**config.mk**
```make
export PLATFORM = ihp-sg13g2
export DESIGN_NAME = ifetch_queue
export DESIGN_NICKNAME = d
export VERILOG_FILES = /design/src/rtl/ifq_pkg.sv /design/src/rtl/ifq_fifo.sv /design/src/rtl/ifetch_queue.sv
export SDC_FILE = /design/constraint.sdc
export NUM_CORES = 1
export LEC_CHECK = 0
export BUFFER_PORTS_ARGS = -buffer_cell sg13g2_buf_2
export CORE_AREA = 22 22 285 288
export CTS_CLUSTER_DIAMETER = 80
export DETAILED_ROUTE_END_ITERATION = 6
export DIE_AREA = 0 0 307 310
export PLACE_DENSITY = 0.82
export SYNTH_ARGS = -nofsm -noshare
export SYNTH_HDL_FRONTEND = slang
export SYNTH_SLANG_ARGS = --single-unit
export TNS_END_PERCENT = 10
```
**constraint.sdc**
```tcl
create_clock -name clk -period 1.6 [get_ports clk]
set_input_delay 0.24 -clock clk [delete_from_list [all_inputs] [get_ports clk]]
set_output_delay 0.24 -clock clk [all_outputs]
set_load 0.005 [all_outputs]
```
**src/rtl/ifq_pkg.sv**
```systemverilog
// Shared definitions for the instruction-fetch queue: the NOP bubble,
// the drain/run state encoding and the default-width queue entry layout.
package ifq_pkg;

    // addi x0, x0, 0 -- what ID sees whenever no real instruction is ready
    localparam logic [31:0] NOP_INSTR = 32'h0000_0013;

    // RUN: every response is kept; DRAIN: stale responses from before a redirect are still due
    typedef enum logic [0:0] {
        RUN   = 1'b0,
        DRAIN = 1'b1
    } ifq_state_e;

    // Queue entry for the default 32-bit PC; the top packs {pc, ir} in this same order
    typedef struct packed {
        logic [31:0] pc;
        logic [31:0] ir;
    } ifq_entry_t;

endpackage

```
**src/rtl/ifq_fifo.sv**
```systemverilog
// Small synchronous FIFO with a single-cycle clear; used for both the
// instruction queue and the issued-PC tag FIFO. Read data is combinational from the head.
module ifq_fifo #(
    parameter int WIDTH = 8,
    parameter int DEPTH = 4,
    localparam int AW = $clog2(DEPTH)
) (
    input  logic             clk,
    input  logic             rst,
    input  logic             push,
    input  logic             pop,
    input  logic             clear,
    input  logic [WIDTH-1:0] din,
    output logic [WIDTH-1:0] dout,
    output logic             full,
    output logic             empty,
    output logic [AW:0]      count
);

    localparam logic [AW:0] PTR_ONE = {{AW{1'b0}}, 1'b1};

    logic [AW:0]      wr_ptr;
    logic [AW:0]      rd_ptr;
    logic [WIDTH-1:0] mem [DEPTH];

    // Pointers carry one extra wrap bit so full and empty are distinguishable
    always_ff @(posedge clk or negedge rst) begin
        if (!rst) begin
            wr_ptr <= '0;
            rd_ptr <= '0;
        end else if (clear) begin
            wr_ptr <= '0;
            rd_ptr <= '0;
        end else begin
            if (push) wr_ptr <= wr_ptr + PTR_ONE;
            if (pop)  rd_ptr <= rd_ptr + PTR_ONE;
        end
    end

    // Storage array needs no reset; only slots between the pointers are ever read as valid
    always_ff @(posedge clk) begin
        if (push && !clear) mem[wr_ptr[AW-1:0]] <= din;
    end

    assign dout  = mem[rd_ptr[AW-1:0]];
    assign count = wr_ptr - rd_ptr;
    assign full  = (count == DEPTH[AW:0]);
    assign empty = (count == '0);

    a_no_overflow:  assert property (@(posedge clk) disable iff (!rst) !(push && full && !pop && !clear));
    a_no_underflow: assert property (@(posedge clk) disable iff (!rst) !(pop && empty && !clear));

endmodule

```
**src/rtl/ifetch_queue.sv**
```systemverilog
// Instruction-fetch front end: generates PCs, issues pipelined requests to imem,
// buffers responses in a prefetch queue for IF/ID and throws away responses that
// were already in flight when a branch or flush redirected the fetch stream.
module ifetch_queue
    import ifq_pkg::*;
#(
    parameter int              XLEN     = 32,
    parameter int              DEPTH    = 4,
    parameter logic [XLEN-1:0] PC_STEP  = 1,
    parameter logic [XLEN-1:0] RESET_PC = '0
) (
    input  logic            clk,
    input  logic            rst,
    output logic            imem_req_valid,
    input  logic            imem_req_ready,
    output logic [XLEN-1:0] imem_req_addr,
    input  logic            imem_rsp_valid,
    input  logic [31:0]     imem_rsp_data,
    input  logic            redirect_valid,
    input  logic [XLEN-1:0] redirect_pc,
    input  logic            stall,
    output logic            out_valid,
    output logic [31:0]     ir_out,
    output logic [XLEN-1:0] pc_out
);

    localparam int            CW        = $clog2(DEPTH) + 1;
    localparam logic [CW-1:0] CNT_ONE   = {{(CW-1){1'b0}}, 1'b1};
    localparam logic [CW-1:0] CNT_DEPTH = DEPTH[CW-1:0];

    logic [XLEN-1:0] fetch_pc, fetch_pc_next;
    logic [CW-1:0]   in_flight, in_flight_next;
    logic [CW-1:0]   discard, discard_next;
    ifq_state_e      state, state_next;

    logic [CW-1:0]      occupancy;
    logic [CW:0]        pending_sum;
    logic               fire;
    logic               rsp_accept;
    logic               iq_pop;
    logic               iq_empty, iq_full;
    logic [XLEN+31:0]   iq_dout;
    logic [XLEN-1:0]    tag_dout;
    logic               tag_empty, tag_full;
    logic [CW-1:0]      tag_count;

    // Every in-flight request owns a future queue slot, so the sum bounds issue; rst gates the async-reset window
    assign pending_sum    = {1'b0, occupancy} + {1'b0, in_flight};
    assign imem_req_valid = rst && (pending_sum < {1'b0, CNT_DEPTH}) && !redirect_valid;
    assign imem_req_addr  = fetch_pc;
    assign fire           = imem_req_valid && imem_req_ready;

    assign rsp_accept = imem_rsp_valid && !redirect_valid && (discard == '0);
    assign iq_pop     = !iq_empty && !stall && !redirect_valid;

    assign out_valid = !iq_empty;
    assign ir_out    = out_valid ? iq_dout[31:0] : NOP_INSTR;
    assign pc_out    = out_valid ? iq_dout[XLEN+31:32] : '0;

    ifq_fifo #(.WIDTH(XLEN), .DEPTH(DEPTH)) u_tag_fifo (
        .clk   (clk),
        .rst   (rst),
        .push  (fire),
        .pop   (rsp_accept),
        .clear (redirect_valid),
        .din   (fetch_pc),
        .dout  (tag_dout),
        .full  (tag_full),
        .empty (tag_empty),
        .count (tag_count)
    );

    ifq_fifo #(.WIDTH(XLEN + 32), .DEPTH(DEPTH)) u_instr_queue (
        .clk   (clk),
        .rst   (rst),
        .push  (rsp_accept),
        .pop   (iq_pop),
        .clear (redirect_valid),
        .din   ({tag_dout, imem_rsp_data}),
        .dout  (iq_dout),
        .full  (iq_full),
        .empty (iq_empty),
        .count (occupancy)
    );

    // Next-state for PC, outstanding-request and stale-response counters; a redirect turns all in-flight work stale
    always_comb begin
        fetch_pc_next  = fetch_pc;
        in_flight_next = in_flight;
        discard_next   = discard;
        if (fire)           in_flight_next = in_flight_next + CNT_ONE;
        if (imem_rsp_valid) in_flight_next = in_flight_next - CNT_ONE;
        if (redirect_valid) begin
            fetch_pc_next = redirect_pc;
            discard_next  = imem_rsp_valid ? (in_flight - CNT_ONE) : in_flight;
        end else begin
            if (fire) fetch_pc_next = fetch_pc + PC_STEP;
            if (imem_rsp_valid && (discard != '0)) discard_next = discard - CNT_ONE;
        end
        state_next = (discard_next != '0) ? DRAIN : RUN;
    end

    // Register the fetch-side bookkeeping
    always_ff @(posedge clk or negedge rst) begin
        if (!rst) begin
            fetch_pc  <= RESET_PC;
            in_flight <= '0;
            discard   <= '0;
            state     <= RUN;
        end else begin
            fetch_pc  <= fetch_pc_next;
            in_flight <= in_flight_next;
            discard   <= discard_next;
            state     <= state_next;
        end
    end

    a_inflight_max: assert property (@(posedge clk) disable iff (!rst) in_flight <= CNT_DEPTH);
    a_discard_max:  assert property (@(posedge clk) disable iff (!rst) discard <= in_flight);
    a_occ_max:      assert property (@(posedge clk) disable iff (!rst) occupancy <= CNT_DEPTH);
    a_state_match:  assert property (@(posedge clk) disable iff (!rst) (state == DRAIN) == (discard != '0));
    a_rsp_expected: assert property (@(posedge clk) disable iff (!rst) !(imem_rsp_valid && in_flight == '0));
    a_iq_room:      assert property (@(posedge clk) disable iff (!rst) !(rsp_accept && iq_full && !iq_pop));
    a_tag_room:     assert property (@(posedge clk) disable iff (!rst) !(fire && tag_full && !rsp_accept));
    a_tag_present:  assert property (@(posedge clk) disable iff (!rst) !(rsp_accept && tag_empty));
    a_tag_count:    assert property (@(posedge clk) disable iff (!rst) tag_count <= in_flight);

endmodule

```
# After elaboration in Yosys (flattened, before gate mapping)
# Memory sizes are Yosys's and may differ from the RTL's.
# Cells that the tools add are included.
# W data, S select, Z words.
word_totals:
  reg_bits: 50
  out_inout_bits: 98
  n_memories: 2
  ramBits: 384
classes:
  reduce_logical: 20
  addsub: 11
  n_lt_le_gt_ge: 1
  mux: 21
mem_list:
  columns: ["name", "words", "width", "rd", "rd_clocked_by_memory_dff", "wr", "line_no", "rtl"]
  rows:
  - ["u_instr_queue.mem", 4, 64, 1, 0, 1, "ifq_fifo.sv:24", "logic [WIDTH-1:0] mem [DEPTH];"]
  - ["u_tag_fifo.mem", 4, 32, 1, 0, 1, "ifq_fifo.sv:24", null]
op_table:
  columns: ["operator", "count"]
  rows:
  - ["$mux W32", 4]
  - ["$mux W3", 13]
  - ["$add A32 B1 Y32 const B", 1]
  - ["$add A3 B1 Y3 const B", 5]
  - ["$logic_and A1 B1 Y1", 10]
  - ["$sub A3 B1 Y3 const B", 3]
  - ["$reduce_bool A2 Y1", 4]
  - ["$logic_not A3 Y1", 2]
  - ["$add A3 B3 Y4", 1]
  - ["$lt A4 B3 Y1 const B", 1]
  - ["$mux W1", 4]
  - ["$logic_not A1 Y1", 3]
  - ["$reduce_bool A3 Y1", 1]
  - ["$sub A3 B3 Y3", 1]

# Longest topological paths before layout
# Gate-level depths: netlist of the first run.
logic_depth:
  ltp_word: 9
  ltp_mapped: 10

# By module
# From an unflattened synthesis of the first run, not the netlist that was laid out.
unflattened:
  cells_unflattened: 1398
  hier_area_um2: 37245.5
modules_own_cells:
  columns: ["module", "area_each_um2", "seq_area_each_um2", "cells_each", "n_inst"]
  rows:
  - ["ifq_fifo (u_instr_queue)", 21297.4, 12835.1, 666, 1]
  - ["ifq_fifo (u_tag_fifo)", 10911.8, 6564.5, 355, 1]
  - ["ifetch_queue", 5036.3, 1861.6, 377, 1]

# Worst setup path after synthesis of the first run
# No wires, ideal clock.
synth_path:
  path_kind: "flip-flop to flip-flop"
  start: "register in_flight[1]"
  end: "memory u_tag_fifo.mem[2][16] (netlist bit)"
  t_arrival_ns: 1.336
  path_stages_with_launch: 11
  setup_slack_ns: 0.142
  setup_ns: 0.122
  period_less_slack_ns: 1.458
  path_cell_list: "dfrbpq_1 > buf_1 > or2_1 > nand4_1 > and4_1 > and4_1 > buf_4 > and3_1 > buf_4 > buf_8 > mux2_1"
synth_via:
  elab_chain_cells: 8
synth_lines:
  columns: ["item", "line_no", "rtl"]
  rows:
  - ["start: declaration", "ifetch_queue.sv:32", "logic [CW-1:0] in_flight, in_flight_next;"]
  - ["start signal: assignment", "ifetch_queue.sv:112", "in_flight <= in_flight_next;"]
  - ["$add A3 B3 Y4", "ifetch_queue.sv:48", "assign pending_sum = {1'b0, occupancy} + {1'b0, in_flight};"]
  - ["$lt A4 B3 Y1", "ifetch_queue.sv:49", "assign imem_req_valid = rst && (pending_sum < {1'b0, CNT_DEPTH}) && !redirect_valid;"]
  - ["$logic_and A1 B1 Y1 (2 in series)", "ifetch_queue.sv:49", null]
  - ["$logic_and A1 B1 Y1", "ifetch_queue.sv:51", "assign fire = imem_req_valid && imem_req_ready;"]
  - ["$logic_and A1 B1 Y1", "ifq_fifo.sv:42", "if (push && !clear) mem[wr_ptr[AW-1:0]] <= din;"]
  - ["$mux W1", "ifq_fifo.sv:42", null]
  - ["$mux W1 (implied by the code)", "ifq_fifo.sv:42", null]
  - ["end: declaration", "ifq_fifo.sv:24", null]
# No other way between the ends.

# Final worst setup path of the first run
layout_path:
  start: "register u_instr_queue.rd_ptr[1]"
  end: "output port ir_out[16]"
layout_via:
  elab_chain_cells: 3
  elab_cells_between_ends: 4
  classes_between: "add/sub: 1; mux: 1; reduce/logical: 1; memory: 1"
layout_lines:
  columns: ["item", "line_no", "rtl"]
  rows:
  - ["start: declaration", "ifq_fifo.sv:23", "logic [AW:0] rd_ptr;"]
  - ["start signal: assignment", "ifq_fifo.sv:36", "if (pop) rd_ptr <= rd_ptr + PTR_ONE;"]
  - ["$sub A3 B3 Y3", "ifq_fifo.sv:46", "assign count = wr_ptr - rd_ptr;"]
  - ["$logic_not A3 Y1", "ifq_fifo.sv:48", "assign empty = (count == '0);"]
  - ["$mux W32 (*)", "ifetch_queue.sv:57", "assign ir_out = out_valid ? iq_dout[31:0] : NOP_INSTR;"]
  - ["end: declaration", "ifetch_queue.sv:23", "output logic [31:0] ir_out,"]
# Every way passes the cells marked *; elsewhere a longest branch is shown, timed or not.

==> results of run 1 <==
[cells in the mapped netlist, types with 22 or more instances]
cell,number
dfrbpq_1,432
mux2_1,402
mux4_1,96
buf_1,75
and2_1,66
buf_2,39
nand2_1,34
nor2_1,32
inv_1,29
a22oi_1,25
o21ai_1,25
nand3_1,22
[stage by stage]
stage / setup TNS [ns] / cell area, µm² / cells / hold WS (ns) / util [%]
floorplan: 0 / 39700 / 1819 / 0.290 / -
global placement: -0.0527 / 42000 / 2042 / 0.305 / 60.4
detailed placement: -0.0686 / 42000 / 2042 / 0.308 / 60.4
CTS: -3.72 / 45400 / 2122 / 0.0626 / 65.3
global route: -18.57 / 45600 / 2130 / 0.0480 / 65.7
finish: -0.861 / 45600 / 2130 / 0.101 / 65.7
[cells by family after synthesis]
family / count (synthesis)
AND/OR/NAND/NOR: 250
flip-flops: 432
multiplexers: 498
other: 1
buffers and inverters: 173
AO/OA/AOI/OAI: 63
XOR/XNOR: 19
[repair_timing]
action / 4_1_cts / 5_1_grt
gates resized for setup: 87 / 28
pin swaps: 5 / 11
setup buffers: 11 / 8
endpoints found under the setup margin: 102 / 198
[final cells by class]
cell class              instances  area (µm²)  area share (%)
repair buffers                386        4490            9.85
flip-flops and latches        432       21200            46.4
clock inverters                 3        20.0          0.0437
tie cells                     384        2790            6.11
multi-input cells             830       14200            31.2
clock buffers                  66        2780            6.08
inverters                      29         158           0.346
[power by group]
part	switching, mW	internal (mW)
clock network	3.00	5.51
logic	2.73	4.43
registers	0.811	17.5
[path summary, 6_finish.rpt]
kind / start / end / cells after the start
setup / recovery: u_instr_queue.rd_ptr[1] / ir_out[16] / 8
min in group asynchronous: rst / in_flight[2] / 2
hold reg to reg: u_instr_queue.mem[1][24] / u_instr_queue.mem[1][24] / 1
setup reg to reg: imem_req_addr[14] / imem_req_addr[31] / 6
max in group asynchronous: rst / imem_req_addr[31] / 5
hold / removal: redirect_pc[10] / imem_req_addr[10] / 2
[metal layers]
layer / wire length [µm] / global-route usage, % / vias up
Metal5: 26 / 0 / -
Metal4: 972 / 0.0977 / 2
Metal3: 29400 / 14.5 / 163
Metal2: 36200 / 22.1 / 5781
Metal1: - / - / 6633
[flip-flops by register name, indices dropped and copies added (netlist names)]
name	flops
u_tag_fifo.rd_ptr	2
u_instr_queue.rd_ptr	3
discard	3
imem_req_addr	32
u_tag_fifo.mem	128
in_flight	3
u_instr_queue.mem	256
u_instr_queue.wr_ptr	3
u_tag_fifo.wr_ptr	2
[worst max-delay path, stage by stage, from the launching register on]
cell	delay, ns
dfrbpq_2	0.20
xnor2_1	0.10
buf_2	0.10
nand4_1	0.16
buf_4	0.16
buf_8	0.10
buf_4	0.08
and2_1	0.07
buf_2	0.08
==> reports/qor.txt, run 1 <==
CP required: 1.36 ns
MaxCap Viol Count: 0
Top-Level Pins: 168
Status: finished, violations left
Drt drc: 0
Vias: 12600
Row Count: 70
Pleak: 1860 nW
Pre-CTS WS: -0.0216 ns
Setup Crit Path Kind: register to output port
Failing checks: negative setup slack
First-pass GRT wire length: 102000 µm
Max-fanout violation count: 0
Initial antenna violation count: 0
Top FF cell, synth: dfrbpq_1
Commonest non-fill, non-tap cell in the layout: dfrbpq_1
Synthesis warning total: 1
Drt via density: 5.91
Slew Limit Fails: 0
CTS buffer count: 64
PD cells: 746 nW/µm²
Routed Antenna Nets: 0
Worst setup SP type: register
Commonest cells after routing, fill and taps aside: dfrbpq_1, mux2_1, tiehi
Period utilization: 102%
N_taps: 0
All-layer global routing usage: 9.00%
# fillers: 2955
Worst slew pin tran: 0.288 ns
Max Freq: 611 MHz
RSZ-0062 raised after global routing: true
Yosys top cell area share: 57.3%
Clk_skew: 0.0131 ns
Area share of and/or/nand/nor cells after synthesis: 6.27%
# diodes: 0
CP arrival: 1.40 ns
Die width: 307 µm
FF+latch count, synth: 432
Clock slew at reported path FFs: 0.03 ns
Synth top area cells: dfrbpq_1, mux2_1, mux4_1, and2_1, buf_1
Worst-Skew Late Latency: 0.34 ns
Mapped Avg Cell Area: 25.7 µm²
Final setup violating endpoints: 42
Final wirelength: 66500 µm
Share of layout cells above drive strength 1: 17.7%
Synth unique cells: 32
CTS sink count: 432
Peak supply drop: 5990 µV
Total gr overflow: 0
Nets: 2197
Hold Fails Final Rpt: 0
Xor and xnor area share after synthesis: 0.747%
Tot Pwr: 34.0 mW
Starting density of the core: 53.2%
CTS tree: done
Fin crit period: 1.64 ns
Seq/Total Area, Yosys: 57.3%
Largest net degree at the start of global routing: 9
Slew headroom: 88.5%
Setup crit end kind: output port
DR iter-0 viols: 537
Flop-to-flop setup slack: 0.01 ns
Leading area contributor after synthesis: dfrbpq_1
Die height: 310 µm
Final setup margin: -0.0378 ns
Root Buffer: buf_8
Core Box Area: 69500 µm²
Vias in the first global route: 13900
Largest family of logic cells by synthesized area: multiplexers
Compound-Gate Fraction of Synth Area: 1.72%
Max Fanout on Critical Path: 5
RePlAce Congestion: 0.548
Syn Inst Count: 1436
Port Buf Inserts: 167
Die ar.: 95200 µm²
Clock tree buffer depth: 3
# hold bufs at CTS: 0
Cell area after synthesis: 36900 µm²
H-tree levels: 3
Mux contribution to synthesized area: 29.7%
Synth-to-Final Area Change: 23.5%
Final HPWL DP: 50400 µm
Min-delay worst type: input pin to register
Drt pass-1 iters: 5
DR WL/cell: 31.2 µm
No activity file was read; power rests on OpenSTA's default activity.
==> run 2: changes to the inputs <==
--- a/config.mk
+++ b/config.mk
@@ -6,11 +6,11 @@
 export NUM_CORES = 1
 export LEC_CHECK = 0
 export BUFFER_PORTS_ARGS = -buffer_cell sg13g2_buf_2
-export CORE_AREA = 22 22 285 288
-export CTS_CLUSTER_DIAMETER = 80
+export CORE_AREA = 22 22 327 330
+export CTS_CLUSTER_DIAMETER = 120
 export DETAILED_ROUTE_END_ITERATION = 6
-export DIE_AREA = 0 0 307 310
-export PLACE_DENSITY = 0.82
+export DIE_AREA = 0 0 349 352
+export PLACE_DENSITY = 0.65
 export SYNTH_ARGS = -nofsm -noshare
 export SYNTH_HDL_FRONTEND = slang
 export SYNTH_SLANG_ARGS = --single-unit
==> constraint.sdc (replaced) <==
create_clock -name clk -period 1.6 [get_ports clk]
set_input_delay 0 -clock clk [delete_from_list [all_inputs] [get_ports clk]]
set_output_delay 0 -clock clk [all_outputs]
set_load 0.005 [all_outputs]
==> run 2 against run 1 <==
The run now ends clean. Combinational power shrank 10%. Sequential power barely moved. Cell area increased by 0.73%. Critical path type is now register to register. Largest cell class unchanged. Largest power group unchanged.
==> reports/qor.txt, run 2 (synthesis gave the netlist of run 1 again) <==
DP Cell Count: 2041 (was 2042)
CTS sink count: 432 (unchanged)
Die height: 352 µm (was 310 µm)
Port Buf Inserts: 167 (unchanged)
Clock tree buffer depth: 3 (unchanged)
Row Count: 81 (was 70)
Pint: 27.3 mW (was 27.5 mW)
Worst setup SP type: register (unchanged)
Commonest cells after routing, fill and taps aside: dfrbpq_1, mux2_1, tiehi (unchanged)
Share of layout cells above drive strength 1: 15.4% (was 17.7%)
Min-delay worst type: input pin to register (unchanged)
Critical path origin: u_instr_queue.wr_ptr[0] (was u_instr_queue.rd_ptr[1])
Slew Limit Fails: 0 (unchanged)
First-pass GRT wire length: 102000 µm (about the same)
Multi-input logic area: 14200 µm² (about the same)
Status: complete, no violations (was finished, violations left)
Final HPWL DP: 50700 µm (was 50400 µm)
Sw frac: 19.0% (was 19.2%)
Die ar.: 123000 µm² (was 95200 µm²)
# fillers: 4957 (was 2955)
Setup tns final: 0 ns (was -0.861 ns)
Hold Fails Final Rpt: 0 (unchanged)
H-tree levels: 3 (unchanged)
RePlAce Congestion: 0.551 (was 0.548)
Flop-to-flop setup slack: 0.08 ns (was 0.01 ns)
Pleak: 3300 nW (was 1860 nW)
Final wirelength: 66700 µm (was 66500 µm)
Synth-to-Final Area Change: 24.4% (was 23.5%)
Drt drc: 0 (unchanged)
Drt pass-1 iters: 4 (was 5)
Top-Level Pins: 168 (unchanged)
Total gr overflow: 0 (unchanged)
All-layer global routing usage: 7.03% (was 9.00%)
Vias: 12400 (was 12600)
Crit path to: imem_req_addr[20] (was ir_out[16])
DR WL/cell: 30.7 µm (was 31.2 µm)
Largest net degree at the start of global routing: 9 (unchanged)
Root Buffer: buf_16 (was buf_8)
Max Freq: 657 MHz (was 611 MHz)
Clock share of power: 26.8% (was 25.0%)
DR iter-0 viols: 474 (was 537)
MaxCap Viol Count: 0 (unchanged)
PD cells: 734 nW/µm² (was 746 nW/µm²)
Initial antenna violation count: 0 (unchanged)
Combinational Power Share: 19.1% (was 21.1%)
Reg-to-Reg Start: u_instr_queue.wr_ptr[0] (was imem_req_addr[14])
N_taps: 0 (unchanged)
Core Box Area: 93300 µm² (was 69500 µm²)
CTS buffer count: 64 (unchanged)
Max-fanout violation count: 0 (unchanged)
FF-to-FF path depth: 8 (was 6)
Setup Crit Path Kind: register to register (was register to output port)
Worst-Skew Late Latency: 0.29 ns (was 0.34 ns)
Fin cells: 2175 (was 2130)
Final setup violating endpoints: 0 (was 42)
Worst slew pin tran: 0.389 ns (was 0.288 ns)
# diodes: 0 (unchanged)
RSZ-0062 raised after global routing: true (unchanged)
Period utilization: 95.2% (was 102%)
Max reg flops: 256 (unchanged)
Starting density of the core: 39.6% (was 53.2%)
Vias in the first global route: 14100 (was 13900)
CTS tree: done (unchanged)
Setup crit end kind: register (was output port)
Fin crit period: 1.52 ns (was 1.64 ns)
Max Fanout on Critical Path: 7 (was 5)
Critical R2R Capture: imem_req_addr[20] (was imem_req_addr[31])
CP required: 1.75 ns (was 1.36 ns)
Peak supply drop: 13100 µV (was 5990 µV)
Clock slew at reported path FFs: 0.03 ns (about the same)
Clk_skew: 0.00654 ns (was 0.0131 ns)
Share of total power in sequential cells: 54.1% (was 53.9%)
Seq. cell area: 21200 µm² (about the same)
Commonest non-fill, non-tap cell in the layout: dfrbpq_1 (unchanged)
Drt via density: 5.72 (was 5.91)
Routed Antenna Nets: 0 (unchanged)
CP arrival: 1.67 ns (was 1.40 ns)
Nets: 2244 (was 2197)
Die width: 349 µm (was 307 µm)
Switch Pwr: 6.42 mW (was 6.54 mW)
Slew headroom: 84.5% (was 88.5%)
run 2: area by class of cell:
type                       instances  share of cell area, %
clock buffer                      65                   6.42
inverter                          29                  0.343
multi-input combinational        830                   31.0
clock inverter                     2                 0.0474
tie                              384                   6.06
sequential                       432                   46.1
timing repair buffer             433                   10.1
run 2: timing repair:
item	4_1_cts	5_1_grt
gates resized for setup	30	32
setup buffers	1	0
endpoints found under the hold margin	161	0
pin swaps	1	4
setup endpoints to repair	124	252
hold buffers	66	0
run 2: worst max-delay path, cell delays in order, from the launching register on:
cell and delay, ns:
dfrbpq_1 0.22, nand2b_1 0.13, a21oi_2 0.09, xor2_1 0.14, and4_1 0.23, buf_2 0.15
buf_1 0.15, mux2_1 0.19, o21ai_1 0.09
run 2: power groups by stage:
stage	Combinational, mW	Clock [mW]	Sequential (mW)
after floorplan	4.66	0	18.1
after global placement	6.19	0	18.3
after detailed placement	6.29	0	18.4
after CTS	6.48	9.14	18.3
after global routing	7.03	9.50	18.4
final	6.44	9.04	18.3
run 2: worst min path at each step:
stage	from	endpoint	slack (ns)	depth (start not counted)
after detailed placement	redirect_pc[17]	imem_req_addr[17]	0.20	2
after global routing	imem_rsp_valid	in_flight[0]	0.04	4
after CTS	imem_rsp_valid	in_flight[0]	0.003	4
after global placement	redirect_pc[17]	imem_req_addr[17]	0.20	2
final	imem_rsp_valid	in_flight[0]	0.06	4
after floorplan	rst	discard[0]	0.1	0
run 2: stage by stage:
stage,worst slack (ns),area [µm²],hold slack (ns),utilization (%),power [mW]
finish,0.0770,46000,0.0592,49.2,33.7
global route,-0.0224,46000,0.0377,49.2,34.9
CTS,-0.0404,45800,0.00343,49.1,33.9
detailed placement,-0.0704,41600,0.197,44.6,24.7
global placement,-0.0436,41600,0.202,44.6,24.5
floorplan,0.142,39700,0.0970,-,22.7
run 2: layer usage:
| layer | vias up | global-route usage [%] | wire length (µm) |
|---|---|---|---|
| Metal5 | - | 0 | 0 |
| Metal4 | 0 | 0.0244 | 451 |
| Metal3 | 67 | 12.9 | 33600 |
| Metal2 | 5646 | 15.4 | 32600 |
| Metal1 | 6724 | - | - |
==> run 3: changes to the inputs <==
--- a/config.mk
+++ b/config.mk
@@ -6,11 +6,11 @@
 export NUM_CORES = 1
 export LEC_CHECK = 0
 export BUFFER_PORTS_ARGS = -buffer_cell sg13g2_buf_2
-export CORE_AREA = 22 22 327 330
+export CORE_AREA = 22 22 274 277
 export CTS_CLUSTER_DIAMETER = 120
 export DETAILED_ROUTE_END_ITERATION = 6
-export DIE_AREA = 0 0 349 352
-export PLACE_DENSITY = 0.65
+export DIE_AREA = 0 0 296 299
+export PLACE_DENSITY = 0.88
 export SYNTH_ARGS = -nofsm -noshare
 export SYNTH_HDL_FRONTEND = slang
 export SYNTH_SLANG_ARGS = --single-unit
==> run 3 against run 2 <==
Non-clock buffer count rose by 10. Die area fell by 28%. Largest power group unchanged. Critical endpoint is now u_tag_fifo.mem[1][8]. Clock-buffer cell count did not move.
==> reports/qor.txt, run 3 (synthesis gave the netlist of run 1 again) <==
Vias: 13300 (was 12400)
MaxCap Viol Count: 0 (unchanged)
Clock slew at reported path FFs: 0.03 ns (about the same)
Reg-to-Reg Start: u_instr_queue.rd_ptr[1] (was u_instr_queue.wr_ptr[0])
Setup Crit Path Kind: register to register (unchanged)
Nets: 2253 (was 2244)
Placed cell areas: 41600 µm² (about the same)
Metal2 usage: 26.3% (was 15.4%)
Share of layout cells above drive strength 1: 15.8% (was 15.4%)
N_taps: 0 (unchanged)
Status: complete, no violations (unchanged)
CTS buffer count: 63 (was 64)
Max Freq: 640 MHz (was 657 MHz)
Drt pass-1 iters: 4 (unchanged)
Metal3 Usage GRT: 15.0% (was 12.9%)
Hold Path Depth: 4 (unchanged)
Final setup margin: 0.0374 ns (was 0.0770 ns)
CTS tree: done (unchanged)
# fillers: 2385 (was 4957)
Starting density of the core: 58.0% (was 39.6%)
Commonest non-fill, non-tap cell in the layout: dfrbpq_1 (unchanged)
Critical R2R Capture: u_tag_fifo.mem[1][8] (was imem_req_addr[20])
RePlAce Congestion: 0.561 (was 0.551)
Final HPWL DP: 50100 µm (was 50700 µm)
Clk_skew: 0.0107 ns (was 0.00654 ns)
Core Box Area: 63700 µm² (was 93300 µm²)
Setup tns final: 0 ns (unchanged)
Most Used Layer, Global Route: Metal2 (unchanged)
All-layer global routing usage: 10.1% (was 7.03%)
Slew headroom: 86.3% (was 84.5%)
Multi-input logic area: 14200 µm² (about the same)
Port Buf Inserts: 167 (unchanged)
Initial antenna violation count: 0 (unchanged)
Crit path to: u_tag_fifo.mem[1][8] (was imem_req_addr[20])
Worst setup SP type: register (unchanged)
PD cells: 731 nW/µm² (was 734 nW/µm²)
Fin crit period: 1.56 ns (was 1.52 ns)
Root Buffer: buf_8 (was buf_16)
Commonest cells after routing, fill and taps aside: dfrbpq_1, mux2_1, tiehi (unchanged)
Die ar.: 88500 µm² (was 123000 µm²)
Crit-path slowest cell: dfrbpq_2 (was and4_1)
Max reg flops: 256 (unchanged)
Die height: 299 µm (was 352 µm)
Critical-path cell list: xnor2_1 -> buf_1 -> nand4_1 -> and4_1 -> nand4_1 -> buf_1 -> nor3_2 -> buf_8 -> buf_4 -> mux2_1 (was nand2b_1 -> a21oi_2 -> xor2_1 -> and4_1 -> buf_2 -> buf_1 -> mux2_1 -> o21ai_1)
Fin cells: 2183 (was 2175)
Slew Limit Fails: 0 (unchanged)
Tot Pwr: 33.6 mW (was 33.7 mW)
Peak supply drop: 8810 µV (was 13100 µV)
Clock tree buffer depth: 3 (unchanged)
CP max stage delay: 0.20 ns (was 0.23 ns)
Final wirelength: 70000 µm (was 66700 µm)
Fin area: 46000 µm² (about the same)
Synth-to-Final Area Change: 24.5% (was 24.4%)
DR iter-0 viols: 623 (was 474)
Routed Antenna Nets: 0 (unchanged)
Hold Fails Final Rpt: 0 (unchanged)
Top-Level Pins: 168 (unchanged)
Final setup violating endpoints: 0 (unchanged)
Worst-Skew Late Latency: 0.34 ns (was 0.29 ns)
Vias in the first global route: 14300 (was 14100)
CP arrival: 1.78 ns (was 1.67 ns)
DP Cell Count: 2040 (was 2041)
Seq. cell area: 21200 µm² (about the same)
First-pass GRT wire length: 106000 µm (was 102000 µm)
Flop-to-flop setup slack: 0.04 ns (was 0.08 ns)
Global routing usage on Metal4: 0.259% (was 0.0244%)
CP required: 1.81 ns (was 1.75 ns)
Setup crit end kind: register (unchanged)
RSZ-0062 raised after global routing: true (unchanged)
Total gr overflow: 0 (unchanged)
Largest net degree at the start of global routing: 9 (unchanged)
Pleak: 1500 nW (was 3300 nW)
Drt via density: 6.08 (was 5.72)
H-tree levels: 3 (unchanged)
Critical path origin: u_instr_queue.rd_ptr[1] (was u_instr_queue.wr_ptr[0])
Max Fanout on Critical Path: 8 (was 7)
Die width: 296 µm (was 349 µm)
DR WL/cell: 32.0 µm (was 30.7 µm)
# diodes: 0 (unchanged)
FF-to-FF path depth: 10 (was 8)
Max-fanout violation count: 0 (unchanged)
Drt drc: 0 (unchanged)
Row Count: 67 (was 81)
Pre-CTS WS: -0.0566 ns (was -0.0704 ns)
Period utilization: 97.7% (was 95.2%)
CTS sink count: 432 (unchanged)
Min-delay worst type: input pin to register (unchanged)
Worst slew pin tran: 0.343 ns (was 0.389 ns)
==> run 3: critical path, delay by kind of cell (launching register included) <==
family / cells / cell delay (ns)
xor gates and xnor gates: 1 / 0.13
buffers and inverters: 4 / 0.45
DFF: 1 / 0.20
muxes: 1 / 0.17
and+or+nand+nor: 4 / 0.50
==> run 3: report_power, final <==
group | internal (mW) | switching [mW]
sequential | 17.5 | 0.829
clock | 5.46 | 3.02
combinational | 4.05 | 2.72
==> run 3: how the worst min path moves through the flow <==
| stage | from | end | slack [ns] |
|---|---|---|---|
| global placement | redirect_pc[9] | imem_req_addr[9] | 0.20 |
| CTS | imem_req_ready | imem_req_addr[18] | 0.02 |
| detailed placement | redirect_pc[17] | imem_req_addr[17] | 0.20 |
| global route | imem_req_ready | imem_req_addr[25] | 0.08 |
| finish | imem_req_ready | imem_req_addr[25] | 0.09 |
| floorplan | rst | discard[0] | 0.1 |
==> run 3: area by class of cell <==
| cell class | instances | share of cell area (%) |
|---|---|---|
| clock buffer | 65 | 5.99 |
| inverter | 29 | 0.343 |
| multi-input combinational | 830 | 30.9 |
| sequential | 432 | 46.1 |
| tie | 384 | 6.06 |
| timing repair buffer | 443 | 10.6 |
==> run 3: what timing repair did <==
| action | in CTS | in global routing |
|---|---|---|
| pin swaps | 5 | 8 |
| setup endpoints to repair | 133 | 160 |
| setup buffers | 5 | 5 |
| endpoints found under the hold margin | 170 | 0 |
| gates resized for setup | 38 | 53 |
| cloned | 0 | 0 |
| hold buffers | 68 | 0 |
==> run 3: metrics by stage <==
step / utilization, % / hold slack, ns
after floorplan: - / 0.0970
after global placement: 65.3 / 0.201
after detailed placement: 65.3 / 0.201
after CTS: 71.6 / 0.0172
after global routing: 72.2 / 0.0834
final: 72.2 / 0.0883
==> run 3: layer usage <==
layer / part of all wire, % / vias up / wire length (µm)
Metal3: 42 / 256 / 29100
Metal5: 0 / - / 0
Metal4: 2.4 / 0 / 1710
Metal2: 56 / 6275 / 39200
Metal1: - / 6737 / -
